==> src/rtl/dac_sender.sv <==
// Buffers 12-bit samples in a small FIFO and, on each sample_tick, shifts one
// 16-bit {CMD, sample} frame out to an SPI mode 0 DAC. Sticky flags report errors.
module dac_sender #(
  parameter int FIFO_DEPTH = 8,
  parameter int CLK_DIV = 2,
  parameter logic [3:0] CMD = 4'b0011
) (
  input  logic                          clk,
  input  logic                          rst,
  input  logic [11:0]                   sample_in,
  input  logic                          new_sample_in,
  input  logic                          sample_tick,
  input  logic                          clear_flags,
  output logic                          dac_cs_n,
  output logic                          dac_sclk,
  output logic                          dac_mosi,
  output logic                          busy,
  output logic [$clog2(FIFO_DEPTH):0]   fifo_level,
  output logic                          overflow,
  output logic                          underrun,
  output logic                          tick_missed
);

  localparam int AW = $clog2(FIFO_DEPTH);
  localparam int CW = (CLK_DIV > 1) ? $clog2(CLK_DIV) : 1;
  localparam logic [CW-1:0] DIV_LAST = CW'(CLK_DIV - 1);
  localparam logic [AW:0] FULL_LEVEL = (AW + 1)'(FIFO_DEPTH);

  localparam logic [1:0] S_IDLE  = 2'd0;
  localparam logic [1:0] S_SETUP = 2'd1;
  localparam logic [1:0] S_SHIFT = 2'd2;
  localparam logic [1:0] S_DONE  = 2'd3;

  logic [11:0]   mem [FIFO_DEPTH];
  logic [AW-1:0] wr_ptr;
  logic [AW-1:0] rd_ptr;
  logic [11:0]   last_sample;
  logic [1:0]    state;
  logic [CW-1:0] div_cnt;
  logic [4:0]    half_cnt;
  logic [14:0]   shreg;

  logic        fifo_empty;
  logic        fifo_full;
  logic        div_end;
  logic        can_start;
  logic        start;
  logic        pop;
  logic        push;
  logic [15:0] frame;

  // The last DONE cycle counts as idle so a tick exactly one frame period
  // after the previous one is accepted without a gap.
  always_comb begin
    fifo_empty = (fifo_level == '0);
    fifo_full  = (fifo_level == FULL_LEVEL);
    div_end    = (div_cnt == DIV_LAST);
    can_start  = (state == S_IDLE) || ((state == S_DONE) && div_end);
    start      = sample_tick && can_start;
    pop        = start && !fifo_empty;
    push       = new_sample_in && (!fifo_full || pop);
    frame      = {CMD, (pop ? mem[rd_ptr] : last_sample)};
  end

  always_ff @(posedge clk) begin
    if (push) mem[wr_ptr] <= sample_in;
  end

  always_ff @(posedge clk or posedge rst) begin
    if (rst) begin
      wr_ptr      <= '0;
      rd_ptr      <= '0;
      fifo_level  <= '0;
      last_sample <= 12'h800;
    end else begin
      if (push) wr_ptr <= wr_ptr + 1'b1;
      if (pop) begin
        rd_ptr      <= rd_ptr + 1'b1;
        last_sample <= mem[rd_ptr];
      end
      if (push && !pop) fifo_level <= fifo_level + 1'b1;
      else if (pop && !push) fifo_level <= fifo_level - 1'b1;
    end
  end

  // A set event in the same cycle as clear_flags wins over the clear.
  always_ff @(posedge clk or posedge rst) begin
    if (rst) begin
      overflow    <= 1'b0;
      underrun    <= 1'b0;
      tick_missed <= 1'b0;
    end else begin
      overflow    <= (overflow & ~clear_flags) | (new_sample_in & fifo_full & ~pop);
      underrun    <= (underrun & ~clear_flags) | (start & fifo_empty);
      tick_missed <= (tick_missed & ~clear_flags) | (sample_tick & ~can_start);
    end
  end

  always_ff @(posedge clk or posedge rst) begin
    if (rst) begin
      state    <= S_IDLE;
      div_cnt  <= '0;
      half_cnt <= '0;
      shreg    <= '0;
      dac_cs_n <= 1'b1;
      dac_sclk <= 1'b0;
      dac_mosi <= 1'b0;
      busy     <= 1'b1 ^ 1'b1;
    end else if (start) begin
      state    <= S_SETUP;
      div_cnt  <= '0;
      half_cnt <= '0;
      shreg    <= frame[14:0];
      dac_cs_n <= 1'b0;
      dac_sclk <= 1'b0;
      dac_mosi <= frame[15];
      busy     <= 1'b1;
    end else begin
      case (state)
        S_SETUP: begin
          if (div_end) begin
            div_cnt  <= '0;
            half_cnt <= '0;
            dac_sclk <= 1'b1;
            state    <= S_SHIFT;
          end else begin
            div_cnt <= div_cnt + 1'b1;
          end
        end
        // Even half_cnt values are high half-periods, odd ones low; the 32nd
        // half is the trailing low phase before chip select is released.
        S_SHIFT: begin
          if (div_end) begin
            div_cnt <= '0;
            if (half_cnt == 5'd31) begin
              dac_cs_n <= 1'b1;
              state    <= S_DONE;
            end else begin
              half_cnt <= half_cnt + 1'b1;
              dac_sclk <= ~dac_sclk;
              if (dac_sclk && (half_cnt != 5'd30)) begin
                dac_mosi <= shreg[14];
                shreg    <= {shreg[13:0], 1'b0};
              end
            end
          end else begin
            div_cnt <= div_cnt + 1'b1;
          end
        end
        S_DONE: begin
          if (div_end) begin
            div_cnt <= '0;
            busy    <= 1'b0;
            state   <= S_IDLE;
          end else begin
            div_cnt <= div_cnt + 1'b1;
          end
        end
        default: begin
          div_cnt <= '0;
          state   <= S_IDLE;
        end
      endcase
    end
  end

endmodule

==> config.mk <==
export PLATFORM = asap7
export DESIGN_NAME = dac_sender
export DESIGN_NICKNAME = d
export VERILOG_FILES = /design/src/rtl/dac_sender.sv
export SDC_FILE = /design/constraint.sdc
export NUM_CORES = 1
export LEC_CHECK = 0
export BUFFER_PORTS_ARGS = -buffer_cell BUFx2_ASAP7_75t_R
export CORE_MARGIN = 1.5
export CORE_UTILIZATION = 50
export CORNER = TC
export DETAILED_ROUTE_END_ITERATION = 12
export PLACE_DENSITY = 0.69
export SYNTH_ARGS = -nofsm -noshare
export SYNTH_HDL_FRONTEND = slang
export SYNTH_SLANG_ARGS = --single-unit
==> constraint.sdc <==
# times in ps, capacitances in fF
create_clock -name clk -period 960 [get_ports clk]
set_input_delay 0 -clock clk [delete_from_list [all_inputs] [get_ports clk]]
set_output_delay 0 -clock clk [all_outputs]
set_load 1 [all_outputs]
**After elaboration in Yosys (flattened, before gate mapping)**

Memory sizes are Yosys's and may differ from the RTL's.
Cells that the tools add are included.

- Add/subtract/negate cells: 6
- Eq/ne operators: 12
- Multiplexer cells: 41
- Bitwise operators: 14
- Reduce and logical (&&, ||, !) cells: 28

Operators with widths:

| kind | count |
|---|---|
| $mux 15 | 5 |
| $mux 1 | 21 |
| $mux 5 | 4 |
| $ne 3x3->1 const B | 5 |
| $mux 12 | 1 |
| $reduce_and 4->1 | 3 |
| $reduce_bool 2->1 | 6 |
| $mux 2 | 5 |
| $pmux 5 s2 | 1 |
| $mux 4 | 2 |
| $and 1x1->1 | 7 |
| $logic_and 1x1->1 | 7 |
| $add 3x1->3 const B | 2 |
| $pmux 2 s3 | 1 |
| $add 5x1->5 const B | 1 |
| $eq 5x5->1 const B | 1 |
| $ne 5x5->1 const B | 1 |
| $add 4x1->4 const B | 1 |
| $eq 2x2->1 const B | 2 |
| $eq 4x4->1 const B | 1 |
| $logic_not 1->1 | 4 |
| $logic_not 4->1 | 1 |
| $not 1->1 | 4 |
| $sub 4x1->4 const B | 1 |
| 11 further kinds | 14 |

- Register bits after elaboration: 52
- Memory bits (writable): 96
- Bits of input ports: 17
- Output and inout bits: 11
- Logic and storage cells: 117
- Memories: 1

Memory list:

| name | words | width | read ports | clocked after Yosys merged registers in | wr ports | line | text |
|---|---|---|---|---|---|---|---|
| mem | 8 | 12 | 1 | 0 | 1 | 34 | `logic [11:0] mem [FIFO_DEPTH];` |

**Depth between registers and ports, before layout**

Gate-level depths: netlist (run 1).

- Depth after elaboration: 11
- Mapped depth: 10
- Depth with buffers taken out: 7

**Least setup slack after synthesis (run 1)**

No wires, ideal clock.

- Kind: reg-to-reg
- Start: register state[0]
- End: register fifo_level[2]
- Library setup time: 27.9 ps
- Arrival time: 313.5 ps
- Data required time: 932.1 ps
- Setup slack: 618.6 ps
- Stages on the path, launching flop included: 11
- Buffers on the path: 3
- Clock period less this slack: 341.4 ps
- Path through: DFFASRHQNx1 -> BUFx4f -> OR3x1 -> AO21x1 -> BUFx6f -> OA211x2 -> BUFx3 -> FAx1 -> NOR2x1 -> AO22x1 -> XNOR2x1

- Longest elaborated chain between the ends: 10
- Elaborated cells between the ends (all ways): 14
- Those cells by class: eq/ne (1); mux (1); reduce/logical (12)

RTL lines:

| item | line | text |
|---|---|---|
| start: declaration | 38 | `logic [1:0] state;` |
| start signal: assignment | 101 | `state <= S_IDLE;` |
| start signal: assignment | 110 | `state <= S_SETUP;` |
| start signal: assignment | 125 | `state <= S_SHIFT;` |
| $eq 2x2->1 | 58 | `can_start = (state == S_IDLE) \|\| ((state == S_DONE) && div_end);` |
| $logic_and 1x1->1 | 58 |  |
| $logic_or 1x1->1 (*) | 58 |  |
| $logic_and 1x1->1 (*) | 59 | `start = sample_tick && can_start;` |
| $logic_and 1x1->1 (*) | 60 | `pop = start && !fifo_empty;` |
| $logic_or 1x1->1 | 61 | `push = new_sample_in && (!fifo_full \|\| pop);` |
| $logic_and 1x1->1 | 61 |  |
| $logic_not 1->1 | 82 | `else if (pop && !push) fifo_level <= fifo_level - 1'b1;` |
| $logic_and 1x1->1 | 82 |  |
| $reduce_bool 2->1 (no line) | n/a |  |
| end signal: assignment | 81 | `if (push && !pop) fifo_level <= fifo_level + 1'b1;` |
| end signal: assignment | 82 |  |
| end: declaration | 18 | `output logic [$clog2(FIFO_DEPTH):0] fifo_level,` |

Mark *: on every way between the ends. The rest lies on a longest branch, timed or not.
A chain may end at the register's enable or synchronous reset.

**Worst setup path in the final report (run 1)**

- Start: register state[0]
- End: memory mem[2][4]

- Longest elaborated chain between the ends: 9
- Elaborated cells between the ends (all ways): 10
- Those cells by class: eq/ne (1); mux (2); reduce/logical (7)

RTL lines:

| item | line | text |
|---|---|---|
| $eq 2x2->1 | 58 |  |
| $logic_and 1x1->1 | 58 |  |
| $logic_or 1x1->1 (*) | 58 |  |
| $logic_and 1x1->1 (*) | 59 |  |
| $logic_and 1x1->1 (*) | 60 |  |
| $logic_or 1x1->1 (*) | 61 |  |
| $logic_and 1x1->1 (*) | 61 |  |
| $mux 1 (*) | 66 | `if (push) mem[wr_ptr] <= sample_in;` |
| $mux 1 (not written as such) (*) | 66 |  |
| end: declaration | 34 |  |

Marks and branches as above.

==> summary.md, run 1 <==
| Metric | Value |
|---|---|
| Status | complete, but fails checks |
| Failing checks | negative hold slack |
| Initial Utilization | 51.25% |
| Max cap viols | 0 |
| Maximum vdd ir drop | 0.001975 V |
| Seq/Total Area, Yosys | 46.16% |
| DP Wirelength | 1185 um |
| Cell count after synthesis | 769 |
| WL final | 1944 um |
| Syn. warnings | 1 |
| Top Ports | 28 |
| Share of layout cells above drive strength 1 | 34.81% |
| Sw frac | 34.13% |
| Crit Path Class | flop to flop |
| Antenna Violating Nets Remaining | 0 |
| Critical path origin | state[0] |
| Height of the die | 17.38 um |
| Number of vias after detailed routing | 7052 |
| DR WL M3 | 1030 um |
| Root Driver | BUFx4 |
| Fin Hold WS | -0.8860 ps |
| Top_reg_cell synth | DFFHQNx1 |
| Worst-case reg-to-reg path depth | 5 |
| Critical Path End Type | flop |
| Endpoints failing hold | 3 |
| Number of synthesized register bits | 148 |
| Post-CTS Setup Inserts | 0 |
| Crit path cell chain | NAND2x1 -> AO21x1 -> AO211x2 -> OA21x2 -> BUFx2 |
| Grt total ovfl | 0 |
| Crit-path max FO | 24 |
| Power share of the clock group | 17.2% |
| Clk pin slew, worst setup/hold paths | 20 ps |
| Via/cell ratio | 6.989 |
| Die area | 302.0 um2 |
| Final Power | 1.000 mW |
| Highest clock rate | 2402 MHz |
| Total core area | 201.7 um2 |
| Avg WL per Cell | 1.927 um |
| Data required, critical path | 1032 ps |
| Area Overhead vs Synth | 13.88% |
| Async S/R FF share, synth | 35.14% |
| Crit-path slowest cell | AO211x2 |
| CP Launch Type | flop |
| Initial DRT Pass Iterations | 4 |
| Hold Path Class | input pin to asynchronous set/reset pin |
| Reg2Reg Setup Slack | 544 ps |
| Layout Nets | 910 |
| CP peak stage delay | 109 ps |
| Mean Syn Cell Area | 0.1344 um2 |
| Post-route setup TNS | 0 ps |
| Library cells used by synthesis | 33 |
| Num Clock Sinks | 148 |
| CTS tree | done |
| Iter 0 DRT Violations | 152 |
| Most common cell after layout, fill and taps aside | NAND2x1 |
| Max-slew violations | 0 |
| Max transition margin | 18.07% |
| WL M4 | 154 um |
| Pin count of the biggest net entering global routing | 94 |
| Final worst path period need | 416.2 ps |
| Die Wd | 17.38 um |
| Layout Skew | 7.039 ps |
| Mapped Area | 103.4 um2 |
| Part of the power in registers | 39.7% |
| Inserted Diodes | 0 |
| Setup-failing EPs final | 0 |
| First-pass GRT wire length | 3104 um |
| Leak pwr | 87.38 nW |
| Crit path DAT | 488 ps |
| Num CTS Buffers | 17 |
| Slew at the pin closest to its max-slew limit | 262.2 ps |
| Cts repair resizes | 0 |
| RSZ-0062 raised after global routing | no |
| Internal power | 0.6588 mW |
| Vias in the first global route | 6578 |
| Pwr/cell area | 8499 nW/um2 |
| Most frequent cells in the layout | NAND2x1 (142), BUFx2 (100), INVx1 (98) |
| Port Buf Inserts | 27 |
| NetSw | 0.3415 mW |
| Reg-to-Reg End | mem[2][4] |
| Residual DRC | 0 |
| Clock Latency Late Sink | 86 ps |
| Period utilization | 43.36% |
| Bufs on Longest Clock Path | 2 |
| M2 wire length | 728 um |
| R2R Path Start | state[0] |
| Combinational power share | 43.2% |
| Placer Congestion | 0.5318 |
| H-Tree Level Count | 4 |
| Row cnt | 52 |
| GRT Resource Usage Total | 7.874% |
## critical path: cells and delay by family, from the launching register on
kind	cells	cell delay (ps)
AOI/OAI and AO/OA	3	233
DFF	1	92
and+or+nand+nor	1	45
buffers and inverters	1	18
## metal layers
| layer | GRT usage [%] | vias to the layer above | part of all wire (%) |
|---|---|---|---|
| M1 | - | 2747 | - |
| M2 | 16.87 | 3953 | 37 |
| M3 | 17.27 | 319 | 53 |
| M4 | 2.171 | 33 | 7.9 |
| M5 | 1.680 | 0 | 1.5 |
| M6 | 0 | 0 | 0 |
| M7 | 0 | - | 0 |
## sequential cells by signal, indices dropped and copies added (netlist names), 2 cells and up
register and count:
mem 96, shreg 15, state 2, fifo_level 4, rd_ptr 3, wr_ptr 3, last_sample 12, half_cnt 5
## cells by family after synthesis
family | share of synthesized area [%]
compound gates | 23.08
xor+xnor | 1.298
fa+ha+maj | 0.1975
buf+inv | 7.758
flops | 46.16
other cells | 0.04232
simple gates | 21.47
## how the worst max path moves through the flow
stage | endpoint | cells after the start
3_3_place_gp | fifo_level[2] | 7
4_1_cts | mem[0][10] | 5
5_1_grt | mem[1][5] | 5
3_5_place_dp | fifo_level[2] | 7
2_1_floorplan | fifo_level[2] | 10
6_report | mem[2][4] | 5
## repair_timing
action	CTS	global route
setup endpoints to repair	0	0
hold buffers	70	0
hold endpoints to repair	156	0
## cell type report
| type | count | area, um2 |
|---|---|---|
| clock buffers | 23 | 4.345 |
| clock inverters | 9 | 1.021 |
| fillers | 1044 | 83.97 |
| inverters | 99 | 4.345 |
| multi-input cells | 474 | 47.59 |
| flip-flops and latches | 148 | 47.71 |
| well taps | 104 | 3.033 |
| tie cells | 52 | 2.274 |
| repair buffers | 100 | 7.392 |
## power groups by stage
stage                     Combinational [mW]  Clock, mW  Sequential [mW]
after global placement                 0.410          0            0.401
after floorplan                        0.394          0            0.388
after detailed placement               0.415          0            0.402
final                                  0.432      0.172            0.397
after CTS                              0.431      0.173            0.397
after global routing                   0.453      0.178            0.402
## synthesized netlist by cell type, types with 16 or more instances
cell type / n / area, um2
NAND2x1: 142 / 12.42
OA211x2: 53 / 6.182
BUFx2: 39 / 2.843
OA21x2: 88 / 8.981
AND2x2: 16 / 1.400
DFFASRHQNx1: 52 / 19.71
DFFHQNx1: 96 / 27.99
INVx1: 99 / 4.330
OR3x1: 47 / 4.112
NOR2x1: 19 / 1.662
AO21x1: 27 / 2.362
## per-stage QoR
stage,util [%],cells,worst slack [ps],area (um2)
detailed placement,53.17,907,563.4,107.2
CTS,58.36,1009,550.1,117.7
global route,58.36,1009,532.0,117.7
finish,58.36,1009,543.8,117.7
global placement,53.17,907,567.6,107.2
floorplan,-,820,618.6,105.6
No activity file was read; power rests on OpenSTA's default activity.
==> run 2, diff against run 1 <==
--- a/config.mk
+++ b/config.mk
@@ -10,7 +10,7 @@
 export CORE_UTILIZATION = 50
 export CORNER = TC
 export DETAILED_ROUTE_END_ITERATION = 12
-export PLACE_DENSITY = 0.69
+export PLACE_DENSITY = 0.71
 export SYNTH_ARGS = -nofsm -noshare
 export SYNTH_HDL_FRONTEND = slang
 export SYNTH_SLANG_ARGS = --single-unit
==> constraint.sdc (replaced) <==
# times in ps, capacitances in fF
create_clock -name clk -period 370 [get_ports clk]
set_input_delay 0 -clock clk [delete_from_list [all_inputs] [get_ports clk]]
set_output_delay 0 -clock clk [all_outputs]
set_load 1 [all_outputs]
==> run 2 against run 1 <==
The flow now finishes without violations. Non-clock buffer count is 20 higher. Flip-flop and latch count stayed put. Global-route usage is 0.13 points higher. Final area is 2.3% higher. Worst setup slack worse by 510 ps. Total power grew to 2.7 times the previous value. Core utilization is 1.4 points higher. Clock power grew to 2.9 times the previous value. Clock-buffer cell count is 5 higher. First-iteration DRC count is 3.3% higher. Critical path type unchanged. Highest routed layer unchanged.
==> summary.md, run 2 (synthesized netlist as in run 1, its figures left out) <==
| Metric | Value |
|---|---|
| Status | finished, final reports clean |
| CP delay by family, top | compound AO/OA/AOI/OAI gates |
| Avg WL per Cell | 1.877 um (-2.6%) |
| R2R Path Start | state[1] |
| WL final | 1931 um (-0.67%) |
| Largest regs | mem: 96 flops, shreg: 15 flops, last_sample: 12 flops |
| Final core occ | 59.72% (+1.4 points) |
| Hold Path Class | input pin to asynchronous set/reset pin |
| Maximum vdd ir drop | 0.005878 V (+200%) |
| DP Wirelength | 1255 um (+5.9%) |
| Num CTS Buffers | 17 (unchanged) |
| Cts repair resizes | 0 (unchanged) |
| Setup-failing EPs final | 0 (unchanged) |
| Clock Latency Late Sink | 84 ps (-2 ps) |
| CP Launch Type | flop |
| Cts-stage hold buffer count | 70 (unchanged) |
| Data required, critical path | 441 ps (-591 ps) |
| Initial Utilization | 51.25% (unchanged) |
| Final Power | 2.681 mW (+170%) |
| Total core area | 201.7 um2 (unchanged) |
| Layout Nets | 930 (+2.2%) |
| Max transition margin | 53.56% (+35 points) |
| CP bufs+invs | 3 (+2) |
| Root Driver | BUFx4 |
| Crit-path slowest cell | DFFASRHQNx1 |
| GRT Resource Usage Total | 8.005% (+0.13 points) |
| CTS tree | done |
| Crit path depth | 8 (+3) |
| Placer Congestion | 0.5358 (+0.75%) |
| Clk pin slew, worst setup/hold paths | 16 ps (-4 ps) |
| Crit path DAT | 403 ps (-85 ps) |
| Inserted Diodes | 0 (unchanged) |
| Largest Register | mem |
| Highest clock rate | 3013 MHz (+25%) |
| Residual DRC | 0 (unchanged) |
| Post-CTS Setup Inserts | 0 (unchanged) |
| Area Overhead vs Synth | 16.52% |
| Leak pwr | 92.65 nW (+6.0%) |
| Pin count of the biggest net entering global routing | 94 (unchanged) |
| Critical path origin | state[1] |
| Bufs on Longest Clock Path | 2 (unchanged) |
| Final worst path period need | 331.9 ps (-84.32 ps) |
| First-pass GRT wire length | 3198 um (+3.0%) |
| Vias in the first global route | 6806 (+3.5%) |
| Crit path cell chain | OR3x1 -> AO21x1 -> BUFx3 -> AO211x2 -> BUFx6f -> NAND2x1 -> OA21x2 -> BUFx2 |
| Crit Path Class | flop to flop |
| Share of layout cells above drive strength 1 | 36.11% (+1.3 points) |
| Via/cell ratio | 6.920 (-0.98%) |
| Max-slew violations | 0 (unchanged) |
| Endpoints failing hold | 0 (-3) |
| Critical Path End Type | flop |
| Height of the die | 17.38 um (unchanged) |
| Most frequent cells in the layout | NAND2x1 (142), INVx1 (99), BUFx2 (97) |
| Antenna Violating Nets Remaining | 0 (unchanged) |
| Reg-to-Reg End | mem[4][4] |
| Port Buf Inserts | 27 (unchanged) |
| Grt total ovfl | 0 (unchanged) |
| Max reg flops | 96 (unchanged) |
| Iter 0 DRT Violations | 157 (+3.3%) |
| Most common cell after layout, fill and taps aside | NAND2x1 |
| Crit-path max FO | 11 (-54%) |
| Die area | 302.0 um2 (unchanged) |
| Initial DRT Pass Iterations | 4 (unchanged) |
| Period utilization | 89.71% (+46 points) |
| Post-route setup TNS | 0 ps (unchanged) |
| H-Tree Level Count | 4 (unchanged) |
| Reg2Reg Setup Slack | 38 ps (-506 ps) |
| Pwr/cell area | 22260 nW/um2 (+160%) |
| Number of vias after detailed routing | 7121 (+0.98%) |
| RSZ-0062 raised after global routing | no |
| Top Ports | 28 (unchanged) |
| Worst Setup EP | mem[4][4] |
| CP peak stage delay | 68 ps (-41 ps) |
| Slew at the pin closest to its max-slew limit | 148.6 ps (-113.6 ps) |
| Layout Skew | 5.824 ps (-1.215 ps) |
| Worst-case reg-to-reg path depth | 8 (+3) |
| Row cnt | 52 (unchanged) |
| Fin Hold WS | 1.836 ps (+2.722 ps) |
| Num Clock Sinks | 148 (unchanged) |
| Die Wd | 17.38 um (unchanged) |
| Max cap viols | 0 (unchanged) |
[run 2: metrics by stage]
step	worst slack (ps)	area, um2	std cells
after detailed placement	58.46	109.5	927
after global routing	28.78	120.4	1029
final	38.08	120.4	1029
after CTS	44.52	120.4	1029
after global placement	63.38	109.5	927
after floorplan	28.56	105.6	820
[run 2: worst reg2reg max path, stage delays in order, from the launching register on]
cell and delay [ps]:
DFFASRHQNx1 68, OR3x1 46, AO21x1 33, BUFx3 32
AO211x2 47, BUFx6f 37, NAND2x1 17, OA21x2 23
BUFx2 17
[run 2: worst min-delay path by stage]
stage                              from         to  depth (start not counted)
final                               rst   dac_cs_n                          7
after global routing       sample_in[4]  mem[6][4]                          5
after CTS                  sample_in[4]  mem[5][4]                          5
after detailed placement  new_sample_in   overflow                          2
after global placement    new_sample_in   overflow                          2
after floorplan            sample_in[0]  mem[7][0]                          1
[run 2: cell type report]
type	instances	area, um2
clock buffer	28	5.555
clock inverter	4	0.2624
fill	1048	81.24
inverter	99	4.345
multi-input combinational	474	47.59
sequential	148	47.71
tap	104	3.033
tie	52	2.274
timing repair buffer	120	9.667
[run 2: per-layer routing]
layer | wire [um] | GRT usage, %
M4 | 137 | 1.978
M6 | 0 | 0
M2 | 738 | 17.24
M7 | 0 | 0
M3 | 1025 | 17.49
M5 | 30 | 1.933
[run 2: power by group]
group	switching, mW	internal (mW)	total (mW)	leakage (nW)
logic	0.541	0.640	1.18	53.5
registers	0.157	0.851	1.01	30.7
clock network	0.182	0.309	0.491	8.46
total	0.880	1.80	2.68	92.7
